File: src/rtl/click_sync_pkg.sv
// Shared definitions for the clocked-to-click transmitter and its helpers:
// FSM state encoding and width helpers for pointers, counts and hold timers.
package click_sync_pkg;

  typedef enum logic [1:0] {
    ST_IDLE  = 2'd0,
    ST_SETUP = 2'd1,
    ST_WAIT  = 2'd2
  } tx_state_e;

  // Pointer width for a power-of-2 buffer: index bits plus one wrap bit.
  function automatic int ptr_w(input int depth);
    return $clog2(depth) + 1;
  endfunction

  // Width able to hold an occupancy value from 0 to depth inclusive.
  function automatic int cnt_w(input int depth);
    return $clog2(depth + 1);
  endfunction

  // Width of a down-counter loaded with hold_cycles.
  function automatic int hold_w(input int hold_cycles);
    return $clog2(hold_cycles + 1);
  endfunction

endpackage

File: src/rtl/toggle_sync.sv
// Brings a 2-phase toggle from an asynchronous domain into clk and turns
// each transition into a single-cycle registered event pulse.
module toggle_sync #(
  parameter int SYNC_STAGES = 2
) (
  input  logic clk,
  input  logic rst,
  input  logic i_tgl,
  output logic o_evt
);

  logic [SYNC_STAGES-1:0] sync_q, sync_d;
  logic                   prev_q, prev_d;
  logic                   evt_q,  evt_d;

  // Shift the raw toggle through the chain and compare the last stage with its delayed copy.
  always_comb begin
    sync_d = {sync_q[SYNC_STAGES-2:0], i_tgl};
    prev_d = sync_q[SYNC_STAGES-1];
    evt_d  = sync_q[SYNC_STAGES-1] ^ prev_q;
  end

  // Synchronizer, history and event flops; all clear to 0 to match the reset toggle level.
  always_ff @(posedge clk or negedge rst) begin
    if (!rst) begin
      sync_q <= '0;
      prev_q <= 1'b0;
      evt_q  <= 1'b0;
    end else begin
      sync_q <= sync_d;
      prev_q <= prev_d;
      evt_q  <= evt_d;
    end
  end

  assign o_evt = evt_q;

endmodule

File: src/rtl/sync_click_tx.sv
// Clocked transmitter into a click pipeline. Words accepted on a valid/ready
// port are buffered, then launched one at a time: data is set up on o_data,
// held for HOLD_CYCLES, then o_drive toggles. The returning i_free toggle is
// synchronized and retires the token before the next one may launch.
module sync_click_tx
  import click_sync_pkg::*;
#(
  parameter int DATA_W      = 32,
  parameter int DEPTH       = 4,
  parameter int SYNC_STAGES = 2,
  parameter int HOLD_CYCLES = 1
) (
  input  logic                       clk,
  input  logic                       rst,
  input  logic                       i_valid,
  output logic                       o_ready,
  input  logic [DATA_W-1:0]          i_data,
  input  logic                       i_pmt,
  output logic                       o_drive,
  output logic [DATA_W-1:0]          o_data,
  input  logic                       i_free,
  output logic                       o_done,
  output logic [$clog2(DEPTH+1)-1:0] o_count,
  output logic                       o_err
);

  localparam int PTR_W  = ptr_w(DEPTH);
  localparam int IDX_W  = PTR_W - 1;
  localparam int CNT_W  = cnt_w(DEPTH);
  localparam int HOLD_W = hold_w(HOLD_CYCLES);

  // ---------------------------------------------------------------------------
  // Input buffer
  // ---------------------------------------------------------------------------
  logic [DATA_W-1:0] mem_q [DEPTH];
  logic [PTR_W-1:0]  wr_ptr_q, wr_ptr_d;
  logic [PTR_W-1:0]  rd_ptr_q, rd_ptr_d;
  logic [PTR_W-1:0]  occ_s;
  logic [IDX_W-1:0]  wr_idx_s, rd_idx_s;
  logic              full_s, empty_s;
  logic              push_s, pop_s;
  logic              free_evt_s;

  assign wr_idx_s = wr_ptr_q[IDX_W-1:0];
  assign rd_idx_s = rd_ptr_q[IDX_W-1:0];
  assign full_s   = (wr_ptr_q[PTR_W-1] != rd_ptr_q[PTR_W-1]) && (wr_idx_s == rd_idx_s);
  assign empty_s  = (wr_ptr_q == rd_ptr_q);
  assign occ_s    = wr_ptr_q - rd_ptr_q;

  // Ready is held low while in reset so nothing is accepted into a flushed buffer.
  assign o_ready  = rst & ~full_s;
  assign push_s   = i_valid & o_ready;
  assign o_count  = CNT_W'(occ_s);

  // Advance the pointers on push/pop; a simultaneous push and pop leaves occupancy unchanged.
  always_comb begin
    wr_ptr_d = wr_ptr_q;
    rd_ptr_d = rd_ptr_q;
    if (push_s) begin
      wr_ptr_d = wr_ptr_q + PTR_W'(1);
    end else begin
      wr_ptr_d = wr_ptr_q;
    end
    if (pop_s) begin
      rd_ptr_d = rd_ptr_q + PTR_W'(1);
    end else begin
      rd_ptr_d = rd_ptr_q;
    end
  end

  // Buffer pointers; reset flushes the buffer.
  always_ff @(posedge clk or negedge rst) begin
    if (!rst) begin
      wr_ptr_q <= '0;
      rd_ptr_q <= '0;
    end else begin
      wr_ptr_q <= wr_ptr_d;
      rd_ptr_q <= rd_ptr_d;
    end
  end

  // Buffer storage; cleared on reset so no stale word can ever reach o_data.
  always_ff @(posedge clk or negedge rst) begin
    if (!rst) begin
      for (int i = 0; i < DEPTH; i++) begin
        mem_q[i] <= '0;
      end
    end else if (push_s) begin
      mem_q[wr_idx_s] <= i_data;
    end
  end

  // ---------------------------------------------------------------------------
  // Returning free toggle
  // ---------------------------------------------------------------------------
  toggle_sync #(
    .SYNC_STAGES (SYNC_STAGES)
  ) u_free_sync (
    .clk   (clk),
    .rst   (rst),
    .i_tgl (i_free),
    .o_evt (free_evt_s)
  );

  // ---------------------------------------------------------------------------
  // Launch / retire FSM
  // ---------------------------------------------------------------------------
  tx_state_e         state_q, state_d;
  logic [HOLD_W-1:0] hold_q,  hold_d;
  logic              drive_q, drive_d;
  logic [DATA_W-1:0] data_q,  data_d;
  logic              done_q,  done_d;
  logic              err_q,   err_d;

  // Next-state logic: pop and set up in IDLE, count the hold then toggle in
  // SETUP, and retire on the free event in WAIT (chaining straight into the
  // next token when one is buffered and permitted).
  always_comb begin
    state_d = state_q;
    hold_d  = hold_q;
    drive_d = drive_q;
    data_d  = data_q;
    done_d  = 1'b0;
    pop_s   = 1'b0;
    if (free_evt_s && (state_q != ST_WAIT)) begin
      err_d = 1'b1;
    end else begin
      err_d = err_q;
    end
    case (state_q)
      ST_IDLE: begin
        if (!empty_s && i_pmt) begin
          pop_s   = 1'b1;
          data_d  = mem_q[rd_idx_s];
          hold_d  = HOLD_W'(HOLD_CYCLES);
          state_d = ST_SETUP;
        end else begin
          state_d = ST_IDLE;
        end
      end
      ST_SETUP: begin
        if (hold_q == HOLD_W'(1)) begin
          drive_d = ~drive_q;
          state_d = ST_WAIT;
        end else begin
          hold_d  = hold_q - HOLD_W'(1);
        end
      end
      ST_WAIT: begin
        if (free_evt_s) begin
          done_d = 1'b1;
          if (!empty_s && i_pmt) begin
            pop_s   = 1'b1;
            data_d  = mem_q[rd_idx_s];
            hold_d  = HOLD_W'(HOLD_CYCLES);
            state_d = ST_SETUP;
          end else begin
            state_d = ST_IDLE;
          end
        end else begin
          state_d = ST_WAIT;
        end
      end
      default: begin
        state_d = ST_IDLE;
      end
    endcase
  end

  // FSM state and registered outputs; reset abandons any token in flight.
  always_ff @(posedge clk or negedge rst) begin
    if (!rst) begin
      state_q <= ST_IDLE;
      hold_q  <= '0;
      drive_q <= 1'b0;
      data_q  <= '0;
      done_q  <= 1'b0;
      err_q   <= 1'b0;
    end else begin
      state_q <= state_d;
      hold_q  <= hold_d;
      drive_q <= drive_d;
      data_q  <= data_d;
      done_q  <= done_d;
      err_q   <= err_d;
    end
  end

  assign o_drive = drive_q;
  assign o_data  = data_q;
  assign o_done  = done_q;
  assign o_err   = err_q;

endmodule

File: config.mk
export PLATFORM = asap7
export DESIGN_NAME = sync_click_tx
export DESIGN_NICKNAME = d
export VERILOG_FILES = /design/src/rtl/click_sync_pkg.sv /design/src/rtl/toggle_sync.sv /design/src/rtl/sync_click_tx.sv
export SDC_FILE = /design/constraint.sdc
export NUM_CORES = 1
export LEC_CHECK = 0
export BUFFER_PORTS_ARGS = -buffer_cell BUFx2_ASAP7_75t_R
export CORE_MARGIN = 1
export CORE_UTILIZATION = 60
export CORNER = TC
export DETAILED_ROUTE_END_ITERATION = 6
export GPL_TIMING_DRIVEN = 0
export HOLD_SLACK_MARGIN = 15.0
export PLACE_DENSITY = 0.78
export SLEW_MARGIN = 30
export SYNTH_ARGS = -nofsm -noshare
export SYNTH_HDL_FRONTEND = slang
export SYNTH_HIERARCHICAL = 1
export SYNTH_MINIMUM_KEEP_SIZE = 0
export SYNTH_SLANG_ARGS = --single-unit
File: constraint.sdc
# times in ps, capacitances in fF
create_clock -name clk -period 300 [get_ports clk]
set_input_delay 45 -clock clk [delete_from_list [all_inputs] [get_ports clk]]
set_output_delay 45 -clock clk [all_outputs]
set_load 2 [all_outputs]
==> results of run 1 <==
critical path: stages (launching register included):
cell         delay [ps]
DFFASRHQNx1          64
BUFx3                26
XNOR2x1              27
INVx4                11
OR3x1                27
AND2x2               21
BUFx6f               18
state kept, by name (all words and copies together), names as in the netlist, 2 cells and up:
register and flops:
wr_ptr_q 3, rd_ptr_q 3, u_free_sync/sync_q 2, mem_q 128, state_q 2, o_data 32
metal layers:
layer	vias up	share of wire, %	track usage, %
M7	-	0	0
M2	5434	32	31.84
M3	917	51	27.13
M1	3637	-	-
M4	72	15	2.708
M6	0	0	0
M5	0	2.1	2.603
cells by family (layout without fill, tap and decap cells):
group,after synthesis,in the layout,share of synthesized area [%]
AOI/OAI and AO/OA,267,268,20.39
xor gates and xnor gates,12,12,1.503
adders and majority gates,1,1,0.1571
buffers and inverters,213,452,9.413
DFF,176,176,51.34
other,2,176,0.06732
and+or+nand+nor,243,243,17.13
repair_timing:
item | CTS | global route
setup endpoints to repair | 120 | 162
cloned | 5 | 8
gates resized for setup | 63 | 48
hold buffers | 79 | 8
pin swaps | 16 | 56
setup buffers | 21 | 16
endpoints found under the hold margin | 181 | 8
synth_stat cells (all sizes together) (5+ instances only):
cell type	number	share of area (%)
AND3	34	2.3
AND4	33	2.6
AO21	129	8.8
BUF	71	4.6
DFFASRHQN	176	51
INV	142	4.8
NAND2	69	4.7
NOR2	35	2.4
OA21	98	7.7
OA211	33	3.0
OR2	32	2.2
OR3	5	0.34
OR4	32	2.5
XNOR2	9	1.1
layout make-up:
class                      instances  area share, %
sequential                       176          40.10
buffer                            66          4.443
tap                              108          1.893
clock buffer                      24          2.594
multi-input combinational        524          30.80
tie                              176          4.627
clock inverter                     7         0.3768
timing repair buffer             213          11.39
inverter                         142          3.777
layout by cell type, fill, tap and decap left out, drive strengths merged, types with 5 or more instances in the layout:
master / netlist / final
BUF: 71 / 303
DFFASRHQN: 176 / 176
TIEHI: 2 / 176
INV: 142 / 149
AO21: 129 / 129
OA21: 98 / 98
NAND2: 69 / 69
NOR2: 35 / 35
AND3: 34 / 34
OA211: 33 / 33
AND4: 33 / 33
OR4: 32 / 32
OR2: 32 / 32
XNOR2: 9 / 9
OR3: 5 / 5
worst paths after layout:
check,startpoint,endpoint,cells after the start
max in group asynchronous,rst,mem_q[60]$_DFFE_PN0P_,4
max,wr_ptr_q[0]$_DFFE_PN0P_,o_ready,6
min,rst,mem_q[40]$_DFFE_PN0P_,3
min in group clk,i_data[22],mem_q[118]$_DFFE_PN0P_,4
max reg2reg,wr_ptr_q[0]$_DFFE_PN0P_,o_data[29]$_DFFE_PN0P_,10
min reg2reg,u_free_sync/sync_q[0]$_DFF_PN0_,u_free_sync/sync_q[1]$_DFF_PN0_,1
metrics by stage:
stage | util, % | TNS (ps) | area (um^2) | std cells
global placement | 68.26 | -51997 | 146.2 | 1271
global route | 77.70 | -1950 | 166.4 | 1436
finish | 77.70 | -1504 | 166.4 | 1436
detailed placement | 68.72 | -5019 | 147.2 | 1273
floorplan | - | 0 | 137.6 | 1088
CTS | 76.04 | -365.5 | 162.8 | 1409
power by group:
| group | internal (mW) | leakage [nW] | switching (mW) | total (mW) |
|---|---|---|---|---|
| sequential | 1.18 | 31.2 | 0.171 | 1.35 |
| combinational | 1.22 | 83.0 | 1.10 | 2.32 |
| clock | 0.302 | 7.00 | 0.257 | 0.558 |
| total | 2.70 | 121 | 1.53 | 4.23 |
==> flow_metrics.py, run 1 <==
metrics = {
    "run_status": {
        "status": "finished, violations left",
        "violations": "setup timing",
    },
    "die": {
        "die_h_um": 16.72,
        "die_area_um2": 279.4,
        "die_w_um": 16.72,
        "fp-row-count": 54,
        "ios": 76,
        "initial_core_util_pct": 60.68,
        "core-area_um2": 214.2,
    },
    "sta": {
        "maxSlewViolCount": 0,
        "min_period_ps": 326.0,
        "hold_slack_ps": 16.09,
        "fin_crit_sh_pct": 108.7,
        "setup_viol": 130,
        "tightest_slew_ps": 159.2,
        "fmax_mhz": 3068,
        "relSlewSlack_pct": 50.25,
        "rsz0062_at_grt": "true",
        "hold_viol": 0,
        "skew_ps": 6.876,
        "setup_ws_ps": -25.97,
    },
    "route": {
        "wl_m4_um": 468,
        "via_count": 10060,
        "wl_per_cell_um": 2.157,
        "drt_drc_violations_left": 0,
        "drt-initial-drc-count": 328,
        "first_pass_iters": 4,
        "wl_m3_mm": 1.570,
        "viasPerCell": 7.006,
        "wl_m2_um": 993,
        "ant_nets": 0,
        "wl_mm": 3.097,
    },
    "place": {
        "post-dp-hpwl_mm": 1.919,
        "io_buffers": 75,
        "pre_cts_ws_ps": -46.12,
        "place.gp.congestion": 0.5650,
    },
    "cts": {
        "cts_buffer_depth": 2,
        "h-tree-depth": 4,
        "cts_tree": "done",
        "cts_made_buffers": 17,
        "clk_latency_ps": 87,
        "root_buffer": "BUFx4",
        "clkSlewWorstSetupHoldPaths_ps": 17,
        "cts_sinks": 176,
    },
    "setup_path": {
        "crit_arrival_ps": 281,
        "worstSetupEndpointType": "output pin",
        "cp_max_fo": 2,
        "startpoint_type": "register",
        "crit_type": "register to output pin",
        "rrSetupSlack_ps": -19,
        "worst-endpoint-required_ps": 255,
    },
    "synthesis": {
        "ys_warn_count": 33,
        "synth-seq-area-share_pct": 51.34,
        "synthesis.area_um2": 130.0,
        "synthArstFlopShare_pct": 100.0,
        "ys.flop_type": "DFFASRHQNx1",
        "syn_inst": 914,
        "synthDistinctLibCells": 30,
        "ys_ff_latch": 176,
        "syn_area_per_cell_um2": 0.1422,
    },
    "flow_run": {
        "drv_cap": 0,
    },
    "power": {
        "peakVddDrop_mv": 7.812,
        "leakage_nw": 121.1,
        "powerDensity_nw_per_um2": 25420,
        "power_mw": 4.229,
    },
    "finish": {
        "regArea_um2": 66.72,
        "drive_above_1_share_pct": 38.03,
        "fill_cells": 1026,
        "area_delta_synth_final_pct": 28.04,
        "multiInputGateArea_um2": 51.25,
        "final_nets": 1354,
        "diodes": 0,
    },
    "global_route": {
        "overflow": 0,
        "grt_util_all_layers_pct": 13.12,
        "grt_pass1_wl_mm": 4.667,
        "grt_pass1_vias": 8910,
        "grt_max_degree": 70,
    },
    "hold_path": {
        "hold_path.class": "input port to asynchronous set/reset pin",
    },
}
No activity file was read; power rests on OpenSTA's default activity.
==> run 2, diff against run 1 <==
--- a/config.mk
+++ b/config.mk
@@ -12,7 +12,7 @@
 export DETAILED_ROUTE_END_ITERATION = 6
 export GPL_TIMING_DRIVEN = 0
 export HOLD_SLACK_MARGIN = 15.0
-export PLACE_DENSITY = 0.78
+export PLACE_DENSITY_LB_ADDON = 0.3
 export SLEW_MARGIN = 30
 export SYNTH_ARGS = -nofsm -noshare
 export SYNTH_HDL_FRONTEND = slang
==> run 2 against run 1 <==
Compared with the run above:
- the run still ends with setup timing unresolved
- register-to-register slack worse by 10 ps
- largest cell class unchanged
- worst setup slack worse by 7.0 ps
- global-route usage rose by 0.91 points
==> flow_metrics.py, run 2 (synthesis results as in run 1) <==
metrics = {
    "finish": {
        "finish.utilization_pct": 80.80,
        "area_delta_synth_final_pct": 33.15,
        "mostFrequentLayoutCells": "BUFx2, DFFASRHQNx1, TIEHIx1",
        "diodes": 0,
        "fill_cells": 833,
        "multiInputGateArea_um2": 53.11,
        "largest-register": "mem_q",
        "largest_reg_flops": 128,
        "drive_above_1_share_pct": 41.55,
        "final_nets": 1380,
        "final_common_cell": "BUFx2",
        "regArea_um2": 66.72,
    },
    "power": {
        "leakage_nw": 133.0,
        "powerDensity_nw_per_um2": 25640,
        "peakVddDrop_mv": 8.394,
        "power_mw": 4.436,
    },
    "place": {
        "place.gp.congestion": 0.5687,
        "io_buffers": 75,
        "post-dp-hpwl_mm": 1.931,
    },
    "die": {
        "initial_core_util_pct": 60.68,
        "ios": 76,
        "die_h_um": 16.72,
        "core-area_um2": 214.2,
        "fp-row-count": 54,
        "die_w_um": 16.72,
        "die_area_um2": 279.4,
    },
    "setup_path": {
        "crit_arrival_ps": 288,
        "crit_type": "register to output pin",
        "crit_top_cell": "BUFx3",
        "worstSetupEndpointType": "output pin",
        "rrSetupSlack_ps": -29,
        "critPathTopFamily": "flip-flops",
        "cp_slowest_cell": "DFFASRHQNx1",
        "worst-endpoint-required_ps": 255,
        "cp_slowest_stage_delay_ps": 67,
        "cp_max_fo": 2,
        "startpoint_type": "register",
        "path_cells": "BUFx3 -> XNOR2x1 -> INVx4 -> OR3x1 -> AND2x2 -> BUFx3",
        "cp_num_buf_inv": 3,
    },
    "run_status": {
        "status": "finished, violations left",
        "violations": "setup timing",
    },
    "route": {
        "ant_nets": 0,
        "wl_per_cell_um": 2.364,
        "wl_mm": 3.459,
        "viasPerCell": 7.251,
        "drt-initial-drc-count": 382,
        "via_count": 10608,
        "drt_drc_violations_left": 0,
        "first_pass_iters": 4,
    },
    "cts": {
        "clkSlewWorstSetupHoldPaths_ps": 17,
        "h-tree-depth": 4,
        "cts_sinks": 176,
        "cts_tree": "done",
        "clk_latency_ps": 87,
        "cts_made_buffers": 17,
        "cts_buffer_depth": 2,
        "root_buffer": "BUFx4",
    },
    "global_route": {
        "grt_max_degree": 75,
        "overflow": 0,
        "grt_pass1_wl_mm": 4.961,
        "grt_pass1_vias": 9558,
        "grt_util_all_layers_pct": 14.03,
    },
    "sta": {
        "min_period_ps": 333.0,
        "skew_ps": 5.967,
        "fmax_mhz": 3003,
        "rsz0062_at_grt": "true",
        "setup_viol": 166,
        "hold_viol": 0,
        "setup_ws_ps": -33.00,
        "relSlewSlack_pct": 39.76,
        "maxSlewViolCount": 0,
        "fin_crit_sh_pct": 111.0,
        "tightest_slew_ps": 192.8,
    },
    "hold_path": {
        "hold_path.class": "input port to asynchronous set/reset pin",
    },
    "flow_run": {
        "drv_cap": 0,
    },
}
==> run 2: changes by cell type in the layout (fill, tap and decap cells not counted), moves of 2 or more <==
| cell | before | now |
|---|---|---|
| BUFx10 | 17 | 19 |
| INVx4 | 1 | 5 |
| INVx6 | 0 | 2 |
| BUFx12f | 9 | 22 |
| NOR2x2 | 0 | 30 |
| INVx3 | 3 | 1 |
| BUFx2 | 196 | 205 |
| INVx5 | 4 | 2 |
| NOR2x1 | 35 | 5 |
==> run 2: stage by stage <==
| stage | setup WS [ps] | hold WS [ps] | cells | TNS, ps | area, um^2 |
|---|---|---|---|---|---|
| 2_1_floorplan | 16.76 | 23.84 | 1088 | 0 | 137.6 |
| 3_3_place_gp | -319.5 | 47.06 | 1271 | -49596 | 146.2 |
| 3_5_place_dp | -44.48 | 47.22 | 1273 | -4391 | 147.2 |
| 4_1_cts | -32.72 | 15.04 | 1440 | -1151 | 167.4 |
| 5_1_grt | -37.95 | 15.30 | 1463 | -3006 | 173.0 |
| 6_report | -33.00 | 16.36 | 1463 | -2740 | 173.0 |
==> run 2: repair_timing <==
item / CTS / global route
cloned: 13 / 11
setup buffers: 28 / 14
hold buffers: 95 / 2
pin swaps: 41 / 35
setup endpoints to repair: 150 / 168
endpoints found under the hold margin: 175 / 2
==> run 2: worst min-delay path: stages <==
cell	delay (ps)
BUFx2	14
BUFx8	22
BUFx2	21
BUFx24	26
==> run 2: per-layer routing <==
metal	wire length, um	GRT usage, %	vias to the layer above
M1	-	-	3688
M2	968	32.72	5621
M3	1796	29.42	1191
M4	604	3.546	108
M5	89	3.081	0
M6	0	0	0
M7	0	0	-
==> run 2: cell type report <==
class	count	share of cell area, %
multi-input combinational	524	30.70
buffer	67	5.182
tap	108	1.820
tie	176	4.449
timing repair buffer	238	12.62
inverter	142	3.632
clock buffer	23	2.545
clock inverter	9	0.4971
sequential	176	38.56
==> run 2: final timing paths <==
check                                                startpoint                               to  cells past startpoint
worst max-delay path                    wr_ptr_q[0]$_DFFE_PN0P_                          o_ready                      6
worst min-delay path                                        rst            mem_q[54]$_DFFE_PN0P_                      4
worst max register to register          wr_ptr_q[0]$_DFFE_PN0P_            mem_q[63]$_DFFE_PN0P_                      9
worst min register to register  u_free_sync/sync_q[0]$_DFF_PN0_  u_free_sync/sync_q[1]$_DFF_PN0_                      1
max in group asynchronous                                   rst            o_data[8]$_DFFE_PN0P_                      4
min in group clk                                     i_data[24]           mem_q[120]$_DFFE_PN0P_                      4
==> run 2: power by group <==
part / internal (mW) / switching [mW]
clock network: 0.316 / 0.274
logic: 1.31 / 1.16
registers: 1.18 / 0.200
total: 2.80 / 1.63
==> run 3, diff against run 2 <==
--- a/config.mk
+++ b/config.mk
@@ -6,6 +6,7 @@
 export NUM_CORES = 1
 export LEC_CHECK = 0
 export BUFFER_PORTS_ARGS = -buffer_cell BUFx2_ASAP7_75t_R
+export CORE_ASPECT_RATIO = 2
 export CORE_MARGIN = 1
 export CORE_UTILIZATION = 60
 export CORNER = TC
==> run 3 against run 2 <==
Compared with the run above:
- the flow still finishes with violations (setup timing)
- cell count up 2.3%
- via count fell by 1.3%
- routed wire length down 0.14%
- first-iteration DRC count down 29%
- global-route usage rose by 0.16 points
- sequential share of layout area is 0.82 points higher
- worst setup slack got worse by 4.6 ps
==> flow_metrics.py, run 3 (synthesis results as in run 1) <==
metrics = {
    "route": {
        "drt_drc_violations_left": 0,
        "viasPerCell": 6.992,
        "wl_mm": 3.454,
        "drt-initial-drc-count": 271,
        "highest_layer": "M6",
        "wl_m2_um": 914,
        "wl_m3_mm": 1.972,
        "wl_m4_um": 401,
        "ant_nets": 0,
        "wl_per_cell_um": 2.307,
        "via_count": 10467,
        "first_pass_iters": 4,
    },
    "setup_path": {
        "timing.rr.end": "mem_q[15]$_DFFE_PN0P_",
        "cp_slowest_stage_delay_ps": 67,
        "worstSetupEndpointType": "output pin",
        "worst-endpoint-required_ps": 255,
        "crit_end": "o_ready",
        "cp_num_buf_inv": 3,
        "crit_type": "register to output pin",
        "startpoint_type": "register",
        "rrSetupSlack_ps": -35,
        "path_cells": "BUFx3 -> XNOR2x1 -> INVx4 -> OR3x1 -> AND2x2 -> BUFx6f",
        "r2r_cells": 9,
        "cp_max_fo": 2,
        "r2r_start": "rd_ptr_q[0]$_DFFE_PN0P_",
        "path_depth": 6,
        "startpoint": "rd_ptr_q[0]$_DFFE_PN0P_",
        "cp_slowest_cell": "DFFASRHQNx1",
        "crit_arrival_ps": 293,
        "critPathTopFamily": "flip-flops",
    },
    "die": {
        "core-area_um2": 212.8,
        "die_area_um2": 283.0,
        "die_w_um": 12.41,
        "fp-row-count": 76,
        "initial_core_util_pct": 61.08,
        "die_h_um": 22.81,
        "ios": 76,
    },
    "finish": {
        "finish.utilization_pct": 79.63,
        "area_delta_synth_final_pct": 30.37,
        "mostFrequentLayoutCells": "BUFx2, DFFASRHQNx1, TIEHIx1",
        "diodes": 0,
        "fin_cells": 1497,
        "largest-register": "mem_q",
        "fill_cells": 948,
        "final_common_cell": "BUFx2",
        "final_nets": 1372,
        "largest_reg_flops": 128,
        "drive_above_1_share_pct": 38.96,
    },
    "cts": {
        "clk_latency_ps": 90,
        "cts_made_buffers": 17,
        "h-tree-depth": 4,
        "clkSlewWorstSetupHoldPaths_ps": 19,
        "root_buffer": "BUFx4",
        "cts_tree": "done",
        "cts_sinks": 176,
        "cts_buffer_depth": 2,
    },
    "power": {
        "power_mw": 4.319,
        "net-switching-power_mw": 1.592,
        "intPower_mw": 2.727,
        "power_frac_comb_pct": 56.2,
        "leakage_nw": 123.7,
        "switching_share_pct": 36.86,
        "seqPwrFrac_pct": 31.3,
        "powerDensity_nw_per_um2": 25500,
        "p_clk_share_pct": 12.5,
        "peakVddDrop_mv": 10.53,
    },
    "sta": {
        "setup_viol": 167,
        "rsz0062_at_grt": "true",
        "maxSlewViolCount": 0,
        "setup_ws_ps": -37.64,
        "fmax_mhz": 2962,
        "relSlewSlack_pct": 46.32,
        "skew_ps": 8.098,
        "hold_viol": 0,
        "tightest_slew_ps": 171.8,
        "fin_crit_sh_pct": 112.5,
        "hold_slack_ps": 15.62,
        "min_period_ps": 337.6,
    },
    "run_status": {
        "violations": "setup timing",
        "status": "finished, violations left",
    },
    "hold_path": {
        "hold_path.class": "input port to asynchronous set/reset pin",
    },
    "flow_run": {
        "drv_cap": 0,
    },
    "global_route": {
        "overflow": 0,
        "grt_pass1_vias": 9405,
        "grt_pass1_wl_mm": 4.999,
        "grt_max_degree": 77,
        "grt_util_all_layers_pct": 14.19,
    },
    "place": {
        "io_buffers": 75,
        "dp.cells": 1317,
        "post-dp-hpwl_mm": 2.064,
        "place.gp.congestion": 0.5841,
        "pre_cts_ws_ps": -79.95,
    },
}
## run 3: power groups by stage
stage	combinational (mW)	clock, mW	sequential (mW)
after detailed placement	2.01	0	1.37
after CTS	2.26	0.536	1.35
after global routing	2.50	0.558	1.37
after floorplan	1.66	0	1.35
final	2.43	0.539	1.35
after global placement	1.99	0	1.37
## run 3: worst min-delay path by stage
stage                                               start                               to  slack (ps)  cells after the start
after floorplan                                       rst               hold_q$_DFFE_PN0P_          24                      0
after global placement    u_free_sync/sync_q[0]$_DFF_PN0_  u_free_sync/sync_q[1]$_DFF_PN0_          48                      1
after detailed placement  u_free_sync/sync_q[0]$_DFF_PN0_  u_free_sync/sync_q[1]$_DFF_PN0_          49                      1
after CTS                                             rst                o_err$_DFFE_PN0P_          15                      3
after global routing                            i_data[9]           mem_q[105]$_DFFE_PN0P_          15                      4
final                                                 rst     u_free_sync/prev_q$_DFF_PN0_          16                      3
## run 3: cell type report
class / count / area (um^2) / share of cell area [%]
Buffer: 66 / 7.348 / 4.337
Inverter: 142 / 6.284 / 3.709
Clock inverter: 9 / 0.7290 / 0.4303
Sequential cell: 176 / 66.72 / 39.38
Timing Repair Buffer: 231 / 20.89 / 12.33
Multi-Input combinational cell: 524 / 51.42 / 30.35
Tap cell: 152 / 4.432 / 2.616
Clock buffer: 21 / 3.893 / 2.298
Tie cell: 176 / 7.698 / 4.544
## run 3: worst reg2reg max path, stage by stage (launching register included)
cell and delay, ps:
DFFASRHQNx1 69, BUFx3 29, XNOR2x1 29, INVx4 12, BUFx6f 20, OA31x2 42
AND3x1 33, BUFx6f 28, BUFx6f 27, OA21x2 21
## run 3: per-layer routing
metal	track usage [%]	vias up
M4	2.865	164
M7	0	-
M5	5.348	4
M2	28.52	5625
M6	0	0
M3	32.12	1002
M1	-	3672
## run 3: metrics by stage
stage | setup TNS, ps | instance area, um^2
2_1_floorplan | 0 | 137.6
3_3_place_gp | -52658 | 147.5
3_5_place_dp | -9073 | 148.4
4_1_cts | -1101 | 165.6
5_1_grt | -4092 | 169.4
6_report | -3461 | 169.4
## run 3: repair_timing
item	4_1_cts	5_1_grt
hold buffers	85	7
pin swaps	48	27
setup buffers	22	22
endpoints found under the hold margin	205	44
resized for setup	86	44
cloned	13	6
setup endpoints to repair	122	166
